## src/rtl/mult_pipe_hs.sv

```systemverilog
// Handshaked pipelined multiplier with bubble-collapsing backpressure.
// Operands are sign- or zero-extended in S0, multiplied into S1, then shifted to the output stage.
module mult_pipe_hs #(
    parameter int WIDTH = 8,
    parameter int LAT   = 3,
    parameter int TAG_W = 4
) (
    input  logic                       clk,
    input  logic                       rst,
    input  logic                       in_valid,
    output logic                       in_ready,
    input  logic [WIDTH-1:0]           in_a,
    input  logic [WIDTH-1:0]           in_b,
    input  logic                       in_signed,
    input  logic [TAG_W-1:0]           in_tag,
    output logic                       out_valid,
    input  logic                       out_ready,
    output logic [2*WIDTH-1:0]         out_product,
    output logic [TAG_W-1:0]           out_tag,
    output logic [$clog2(LAT+1)-1:0]   occupancy
);

    localparam int PW    = 2 * WIDTH;
    localparam int OCC_W = $clog2(LAT + 1);

    function automatic logic signed [PW-1:0] extend(input logic [WIDTH-1:0] x, input logic sgn);
        extend = sgn ? {{WIDTH{x[WIDTH-1]}}, x} : {{WIDTH{1'b0}}, x};
    endfunction

    // Low PW bits of the extended product are exact for both signed and unsigned modes.
    function automatic logic [PW-1:0] mul_lo(input logic signed [PW-1:0] a, input logic signed [PW-1:0] b);
        logic signed [PW-1:0] p;
        p = a * b;
        return p;
    endfunction

    logic [LAT-1:0]        vld_q;
    logic [LAT-1:0]        adv;
    logic signed [PW-1:0]  opa_q;
    logic signed [PW-1:0]  opb_q;
    logic [PW-1:0]         prod_q [1:LAT-1];
    logic [PW-1:0]         prod_d [1:LAT-1];
    logic [TAG_W-1:0]      tag_q  [LAT];
    logic [OCC_W-1:0]      occ_q;
    logic [OCC_W-1:0]      occ_d;
    logic                  accept;
    logic                  fire;

    // A stage may advance when any stage at or downstream of it is empty, or the output drains.
    always_comb begin
        logic hole;
        hole = 1'b0;
        adv  = '0;
        for (int k = LAT - 1; k >= 0; k--) begin
            hole   = hole | ~vld_q[k];
            adv[k] = hole | out_ready;
        end
    end

    assign in_ready = !rst && adv[0];
    assign accept   = in_valid && in_ready;
    assign fire     = vld_q[LAT-1] && out_ready;

    always_comb begin
        prod_d[1] = mul_lo(opa_q, opb_q);
        for (int k = 2; k < LAT; k++) begin
            prod_d[k] = prod_q[k-1];
        end
    end

    always_comb begin
        occ_d = occ_q;
        if (accept && !fire) begin
            occ_d = occ_q + OCC_W'(1);
        end else if (fire && !accept) begin
            occ_d = occ_q - OCC_W'(1);
        end
    end

    // Only control and the visible output stage are cleared; interior payload just holds.
    always_ff @(posedge clk) begin
        if (rst) begin
            vld_q          <= '0;
            occ_q          <= '0;
            prod_q[LAT-1]  <= '0;
            tag_q[LAT-1]   <= '0;
        end else begin
            occ_q <= occ_d;
            if (adv[0]) begin
                vld_q[0] <= accept;
                opa_q    <= extend(in_a, in_signed);
                opb_q    <= extend(in_b, in_signed);
                tag_q[0] <= in_tag;
            end
            for (int k = 1; k < LAT; k++) begin
                if (adv[k]) begin
                    vld_q[k]  <= vld_q[k-1];
                    prod_q[k] <= prod_d[k];
                    tag_q[k]  <= tag_q[k-1];
                end
            end
        end
    end

    assign out_valid   = vld_q[LAT-1];
    assign out_product = prod_q[LAT-1];
    assign out_tag     = tag_q[LAT-1];
    assign occupancy   = occ_q;

endmodule
```

## config.mk

```make
export PLATFORM = ihp-sg13g2
export DESIGN_NAME = mult_pipe_hs
export DESIGN_NICKNAME = d
export VERILOG_FILES = /design/src/rtl/mult_pipe_hs.sv
export SDC_FILE = /design/constraint.sdc
export NUM_CORES = 1
export LEC_CHECK = 0
export BUFFER_PORTS_ARGS = -buffer_cell sg13g2_buf_2
export CAP_MARGIN = 20
export CORE_ASPECT_RATIO = 1.75
export CORE_MARGIN = 25
export CORE_UTILIZATION = 55
export CTS_CLUSTER_SIZE = 7
export DETAILED_ROUTE_END_ITERATION = 12
export PLACE_DENSITY = 0.73
export SYNTH_ARGS = -nofsm -noshare
export SYNTH_HDL_FRONTEND = slang
export SYNTH_SLANG_ARGS = --single-unit
export TNS_END_PERCENT = 10
```

## constraint.sdc

```tcl
create_clock -name clk -period 6.8 [get_ports clk]
set_input_delay 0.68 -clock clk [delete_from_list [all_inputs] [get_ports clk]]
set_output_delay 0.68 -clock clk [all_outputs]
set_load 0.05 [all_outputs]
```

==> results.sh, run 1 <==
export IMPL_startpoint="opa_q[1]"
export IMPL_rr_startpoint="opa_q[1]"
export IMPL_worstSkewPairLatency_ns=0.29
export IMPL_relSlewSlack_pct=78.5
export IMPL_routabilityCongestion=0.510
export IMPL_finalSetupViolations=0
export IMPL_port_buffers=48
export IMPL_worstHoldStart="prod_q[1][1]"
export IMPL_grt_pass1_wl_mm=33.3
export IMPL_p_total_mw=2.11
export IMPL_ys_types=38
export IMPL_wl_metal3_mm=7.74
export IMPL_max_stage_delay_ns=0.35
export IMPL_cts_buffers=17
export IMPL_fp_dieW_um=159
export IMPL_post_cts_setup_buffers=0
export IMPL_hold_path_class="flip-flop to flip-flop"
export IMPL_synth_mux_area_share_pct=4.00
export IMPL_metal4_length_mm=1.30
export IMPL_grt_start_max_net_pins=17
export IMPL_slowest_stage="a221oi_1"
export IMPL_crit_required_ns=6.97
export IMPL_worstPathArrival_ns=3.51
export IMPL_synth_compound_area_share_pct=14.3
export IMPL_num_rows=49
export IMPL_syn_cell_area_sq_um=11300
export IMPL_metal2_length_mm=11.9
export IMPL_yosys_area_share_simple_pct=24.9
export IMPL_critPathBufInv=2
export IMPL_cp_end_kind="flip-flop"
export IMPL_h_tree_depth=4
export IMPL_netlist_instances=821
export IMPL_critPathKind="flip-flop to flip-flop"
export IMPL_cts_root_buf="buf_8"
export IMPL_regArea_sq_um=3280
export IMPL_fp_coreArea_sq_um=20000
export IMPL_drc=0
export IMPL_cts_tree="done"
export IMPL_nNetsFinal=966
export IMPL_hpwl_mm=17.0
export IMPL_ant_nets=0
export IMPL_status="finished with violations"
export IMPL_vias_per_cell=6.00
export IMPL_synth_xor_area_share_pct=18.3
export IMPL_crit_fanout=6
export IMPL_synth_area_leaders="dfrbpq_1 29%, xnor2_1 13%, nand2_1 8.1%, o21ai_1 6.0%, xor2_1 5.0%"
export IMPL_dr_pass1_iters=5
export IMPL_max_freq_mhz=299
export IMPL_die_area_sq_um=38000
export IMPL_synth_top_area_cell="dfrbpq_1"
export IMPL_grt_pass1_vias=5323
export IMPL_critPathLaunchType="flip-flop"
export IMPL_nWellTaps=0
export IMPL_grt_ovfl_total=0
export IMPL_power_density_nw_per_um2=168
export IMPL_io_pins=49
export IMPL_fanout_violations=1
export IMPL_ys_warn_count=2
export IMPL_hold_buffers=0
export IMPL_floorplan_initialDensity_pct=56.7
export IMPL_die_h_um=240
export IMPL_tightest_slew_ns=0.540
export IMPL_path_clk_slew_ns=0.03
export IMPL_area_growth_pct=10.6
export IMPL_synth_seq_cells=67
export IMPL_drv_slew=0
export IMPL_seq_area_frac_synth_pct=29.0
export IMPL_drive_gt1_share_pct=8.19
export IMPL_post_cts_resized=0
export IMPL_synth_top_area_share_pct=29.0
export IMPL_antenna_found_initial=0
export IMPL_power_leakage_nw=532
export IMPL_dr_first_iter_drc_count=311
export IMPL_ir_drop_v=0.00520
export IMPL_n_antenna_cell=0
export IMPL_fin_tns_setup_ns=0
export IMPL_violations="max-fanout violations"
export IMPL_synth_comb_area_leader="simple AND/OR/NAND/NOR gates"
export IMPL_hold_viol=0
export IMPL_clk_path_buf_depth=2
export IMPL_crit_chain="buf_1 > buf_1 > and2_2 > xnor2_1 > a221oi_1 > nand3_1 > and4_1 > nor4_1 > nand3_1 > xor2_1 > xnor2_1 > or3_1 > and4_1 > or4_1 > a221oi_1 > mux2_1 > nand4_1"
export IMPL_nFillCells=1084
export IMPL_fin_skew_ns=0.00685
export IMPL_grtUsageTotal_pct=7.40
export IMPL_fin_crit_sh_pct=49.1
export IMPL_cts_sinks=67
export IMPL_drv_cap=0
export IMPL_syn_area_per_cell_sq_um=13.8
export IMPL_routed_wl_mm=20.9
export IMPL_vias=5709
export IMPL_layout_min_cycle_time_ns=3.34
export IMPL_multi_input_area_sq_um=6980
export IMPL_wire_per_inst_um=22.0
export IMPL_rsz0062_at_grt="false"
export IMPL_crit_family="simple AND/OR/NAND/NOR gates"
export IMPL_ys_flop_type="dfrbpq_1"
## flip-flops by register name, indices dropped and copies added, names as in the netlist
name       count
prod_q        32
tag_q         12
opa_q          9
opb_q          9
vld_q          3
occupancy      2
## area by class of cell
| type | count | share of cell area [%] |
|---|---|---|
| clock inverter | 13 | 0.565 |
| tie | 67 | 3.88 |
| inverter | 35 | 1.52 |
| clock buffer | 17 | 5.98 |
| sequential | 67 | 26.2 |
| timing repair buffer | 95 | 6.20 |
| multi-input combinational | 658 | 55.7 |
## placed cells by master (no fill, tap or decap)
cell type,instances
a21o_1,14
a21oi_1,27
a21oi_2,2
a221oi_1,9
a22oi_1,33
and2_1,22
and2_2,2
and3_1,5
and4_1,3
buf_1,47
buf_16,16
buf_2,48
buf_8,1
dfrbpq_1,67
inv_1,48
mux2_1,25
nand2_1,126
nand2_2,4
nand2b_1,23
nand3_1,16
nand3b_1,2
nand4_1,13
nor2_1,50
nor2b_1,7
nor3_1,11
nor3_2,1
nor4_1,8
o21ai_1,75
or2_1,24
or2_2,2
or3_1,7
or3_2,1
or4_1,2
or4_2,1
tiehi,67
xnor2_1,104
xor2_1,39
## worst register-to-register path: stages, from the launching register on
cell	delay, ns
dfrbpq_1	0.23
buf_1	0.15
buf_1	0.15
and2_2	0.14
xnor2_1	0.10
a221oi_1	0.35
nand3_1	0.24
and4_1	0.14
nor4_1	0.17
nand3_1	0.13
xor2_1	0.16
xnor2_1	0.21
or3_1	0.18
and4_1	0.10
or4_1	0.27
a221oi_1	0.24
mux2_1	0.21
nand4_1	0.04
## metrics by stage
step           utilization, %  worst slack, ns  hold WS (ns)  cells  cell area (sq um)
2_1_floorplan               -             4.14         0.263    887              11800
3_3_place_gp             58.5             3.63         0.274    922              11700
3_5_place_dp             58.5             3.55         0.278    922              11700
4_1_cts                  62.6             3.54         0.285    952              12500
5_1_grt                  62.6             3.21         0.295    952              12500
6_report                 62.6             3.46         0.283    952              12500
## cell families (layout without fill, tap and decap cells)
logic type	Yosys count	in the layout
and+or+nand+nor	330	330
other	1	67
muxes	25	25
buffers and inverters	95	160
AOI/OAI and AO/OA	160	160
DFF	67	67
xor gates and xnor gates	143	143
## routing by layer
layer | vias up | part of all wire [%] | GRT usage (%)
Metal4 | 4 | 6.2 | 0.199
Metal5 | - | 0.086 | 0
Metal3 | 206 | 37 | 9.72
Metal1 | 2981 | - | -
Metal2 | 2518 | 57 | 21.0
## synth_stat cells, types with 13 or more instances
| master | number |
|---|---|
| a21o_1 | 14 |
| a21oi_1 | 27 |
| a22oi_1 | 33 |
| and2_1 | 22 |
| buf_1 | 23 |
| buf_8 | 19 |
| dfrbpq_1 | 67 |
| inv_1 | 35 |
| mux2_1 | 25 |
| nand2_1 | 126 |
| nand2b_1 | 23 |
| nand3_1 | 16 |
| nand4_1 | 13 |
| nor2_1 | 50 |
| o21ai_1 | 75 |
| or2_1 | 24 |
| xnor2_1 | 104 |
| xor2_1 | 39 |
## where the power goes
part | switching, mW | internal, mW
registers | 0.0338 | 0.647
logic | 0.526 | 0.394
clock network | 0.147 | 0.357
total | 0.708 | 1.40
## path summary, 6_finish.rpt
kind | slack [ns] | to | cells past startpoint
setup / recovery | 3.46 | prod_q[1][15] | 17
hold / removal | 0.28 | prod_q[1][1] | 2
setup reg to reg | 3.46 | prod_q[1][15] | 17
hold reg to reg | 0.28 | prod_q[1][1] | 2
Note: power is estimated with default switching activity, not from simulation.
==> inputs of run 2 (changes only) <==
PLACE_DENSITY = 0.76   (was 0.73)
clock period = 2.75 ns   (was 6.8 ns; I/O delays follow)
==> run 2 against run 1 <==
The run ends with max-fanout violations, negative setup slack unresolved. Non-clock buffer count increased by 113. Flip-flop and latch count stayed put. Final area is 8.4% higher. Wire length is 0.80% higher. Sequential power increased by 150%.
==> results.sh, run 2 (same netlist as run 1, synthesis figures left out) <==
export IMPL_metal2_usage_pct=21.7
export IMPL_max_stage_delay_ns=0.22
export IMPL_nWellTaps=0
export IMPL_crit_fanout=5
export IMPL_vias=5982
export IMPL_grtUsagemetal4_pct=0.211
export IMPL_fin_hold_ws_ns=0.0990
export IMPL_h_tree_depth=4
export IMPL_rr_startpoint="opa_q[1]"
export IMPL_grt_pass1_wl_mm=34.1
export IMPL_n_antenna_cell=0
export IMPL_drv_cap=0
export IMPL_setup_worst_path_end="prod_q[1][15]"
export IMPL_fin_crit_sh_pct=100
export IMPL_ff2ff_setup_slack_ns=-0.004
export IMPL_grtUsageTotal_pct=7.56
export IMPL_drv_slew=0
export IMPL_metal4_length_mm=1.30
export IMPL_wire_per_inst_um=19.8
export IMPL_top_register="prod_q"
export IMPL_fin_util_pct=67.9
export IMPL_slowest_stage="or4_1"
export IMPL_ir_drop_v=0.0186
export IMPL_cts_tree="done"
export IMPL_vias_per_cell=5.62
export IMPL_max_freq_mhz=363
export IMPL_layout_min_cycle_time_ns=2.75
export IMPL_die_area_sq_um=38000
export IMPL_hold_viol=0
export IMPL_grt_start_max_net_pins=17
export IMPL_num_rows=49
export IMPL_cp_end_kind="flip-flop"
export IMPL_hold_buffers=0
export IMPL_status="finished with violations"
export IMPL_dr_pass1_iters=5
export IMPL_grt_pass1_vias=5587
export IMPL_clk_path_buf_depth=2
export IMPL_rsz0062_at_grt="true"
export IMPL_place_area_sq_um=12500
export IMPL_startpoint="opa_q[1]"
export IMPL_cts_sinks=67
export IMPL_violations="max-fanout violations, negative setup slack"
export IMPL_dr_first_iter_drc_count=357
export IMPL_hold_path_class="input port to flip-flop"
export IMPL_critPathLaunchType="flip-flop"
export IMPL_grt_ovfl_total=0
export IMPL_crit_chain="and2_2 > xnor2_1 > a221oi_1 > buf_2 > buf_1 > and4_1 > nor4_1 > nor4_1 > nand3_1 > xor2_1 > xnor2_1 > buf_2 > a21oi_2 > nor4_2 > or4_1 > a221oi_1 > buf_2 > mux2_1 > nand4_1"
export IMPL_largest_reg_flops=32
export IMPL_cts_buffers=17
export IMPL_hpwl_mm=16.5
export IMPL_fp_coreArea_sq_um=20000
export IMPL_routed_wl_mm=21.1
export IMPL_grtUsagemetal3_pct=9.79
export IMPL_critPathKind="flip-flop to flip-flop"
export IMPL_fanout_violations=1
export IMPL_relSlewSlack_pct=87.3
export IMPL_fin_ws_ns=-0.00435
export IMPL_routabilityCongestion=0.514
export IMPL_critPathBufInv=4
export IMPL_area_growth_pct=19.8
export IMPL_drc=0
export IMPL_die_h_um=240
export IMPL_fin_skew_ns=0.00560
export IMPL_port_buffers=48
export IMPL_cp_depth=19
export IMPL_drive_gt1_share_pct=11.2
export IMPL_r2r_cells=19
export IMPL_worstSkewPairLatency_ns=0.30
export IMPL_antenna_found_initial=0
export IMPL_ant_nets=0
export IMPL_worstPathArrival_ns=2.93
export IMPL_nFillCells=1070
export IMPL_fin_area_sq_um=13600
export IMPL_crit_family="simple AND/OR/NAND/NOR gates"
export IMPL_floorplan_initialDensity_pct=56.7
export IMPL_final_common_cell="buf_1"
export IMPL_crit_path_frequent_cell="buf_2"
export IMPL_cts_root_buf="buf_8"
export IMPL_metal2_length_mm=12.1
export IMPL_nNetsFinal=1079
export IMPL_gr_max_usage_layer="Metal2"
export IMPL_finalSetupViolations=1
export IMPL_fp_dieW_um=159
export IMPL_path_clk_slew_ns=0.03
export IMPL_rr_endpoint="prod_q[1][15]"
export IMPL_final_cell_mix="128 x buf_1, 126 x nand2_1, 104 x xnor2_1"
export IMPL_tightest_slew_ns=0.318
export IMPL_crit_required_ns=2.93
export IMPL_power_leakage_nw=476
export IMPL_io_pins=49
export IMPL_wl_metal3_mm=7.74
export IMPL_p_total_mw=5.53
export IMPL_power_density_nw_per_um2=407
export IMPL_reg_largest_list="prod_q: 32 flops, tag_q: 12 flops"
## run 2: cell count changes in the layout (fill, tap and decap cells not counted), sizes merged
cell | before | now
buf | 112 | 225
## run 2: final cells by class
class	instances	area (sq um)	share of cell area, %
clock inverters	13	70.8	0.521
multi-input cells	658	7000	51.5
inverters	35	191	1.40
clock buffers	17	749	5.52
repair buffers	208	1790	13.2
tie cells	67	486	3.58
flip-flops and latches	67	3290	24.3
## run 2: how the worst min path moves through the flow
stage / start / to / slack, ns / cells past startpoint
final: rst / occupancy[1] / 0.1 / 2
after global routing: rst / occupancy[1] / 0.07 / 2
after CTS: rst / occupancy[1] / 0.08 / 2
after detailed placement: prod_q[1][5] / prod_q[1][5] / 0.28 / 2
after global placement: prod_q[1][0] / prod_q[1][0] / 0.27 / 2
after floorplan: prod_q[1][12] / prod_q[1][12] / 0.26 / 2
## run 2: stage by stage
stage | setup TNS [ns] | std cells | setup WS (ns)
after floorplan | 0 | 887 | 0.0878
after global placement | 0 | 1009 | 0.0166
after detailed placement | -0.0198 | 1009 | -0.0198
after CTS | 0 | 1046 | 0.000389
after global routing | -0.647 | 1065 | -0.207
final | -0.00435 | 1065 | -0.00435
## run 2: layer usage
layer | part of all wire [%] | vias to the layer above
Metal1 | - | 3204
Metal2 | 57 | 2575
Metal3 | 37 | 203
Metal5 | 0 | -
Metal4 | 6.2 | 0
## run 2: power breakdown
| group | switching (mW) | internal (mW) | total [mW] |
|---|---|---|---|
| combinational | 1.35 | 1.23 | 2.58 |
| clock | 0.371 | 0.884 | 1.26 |
| sequential | 0.0865 | 1.60 | 1.69 |
## run 2: repair_timing
item | CTS | global route
endpoints found under the setup margin | 3 | 5
resized for setup | 9 | 10
setup buffers | 7 | 19
pin swaps | 10 | 26
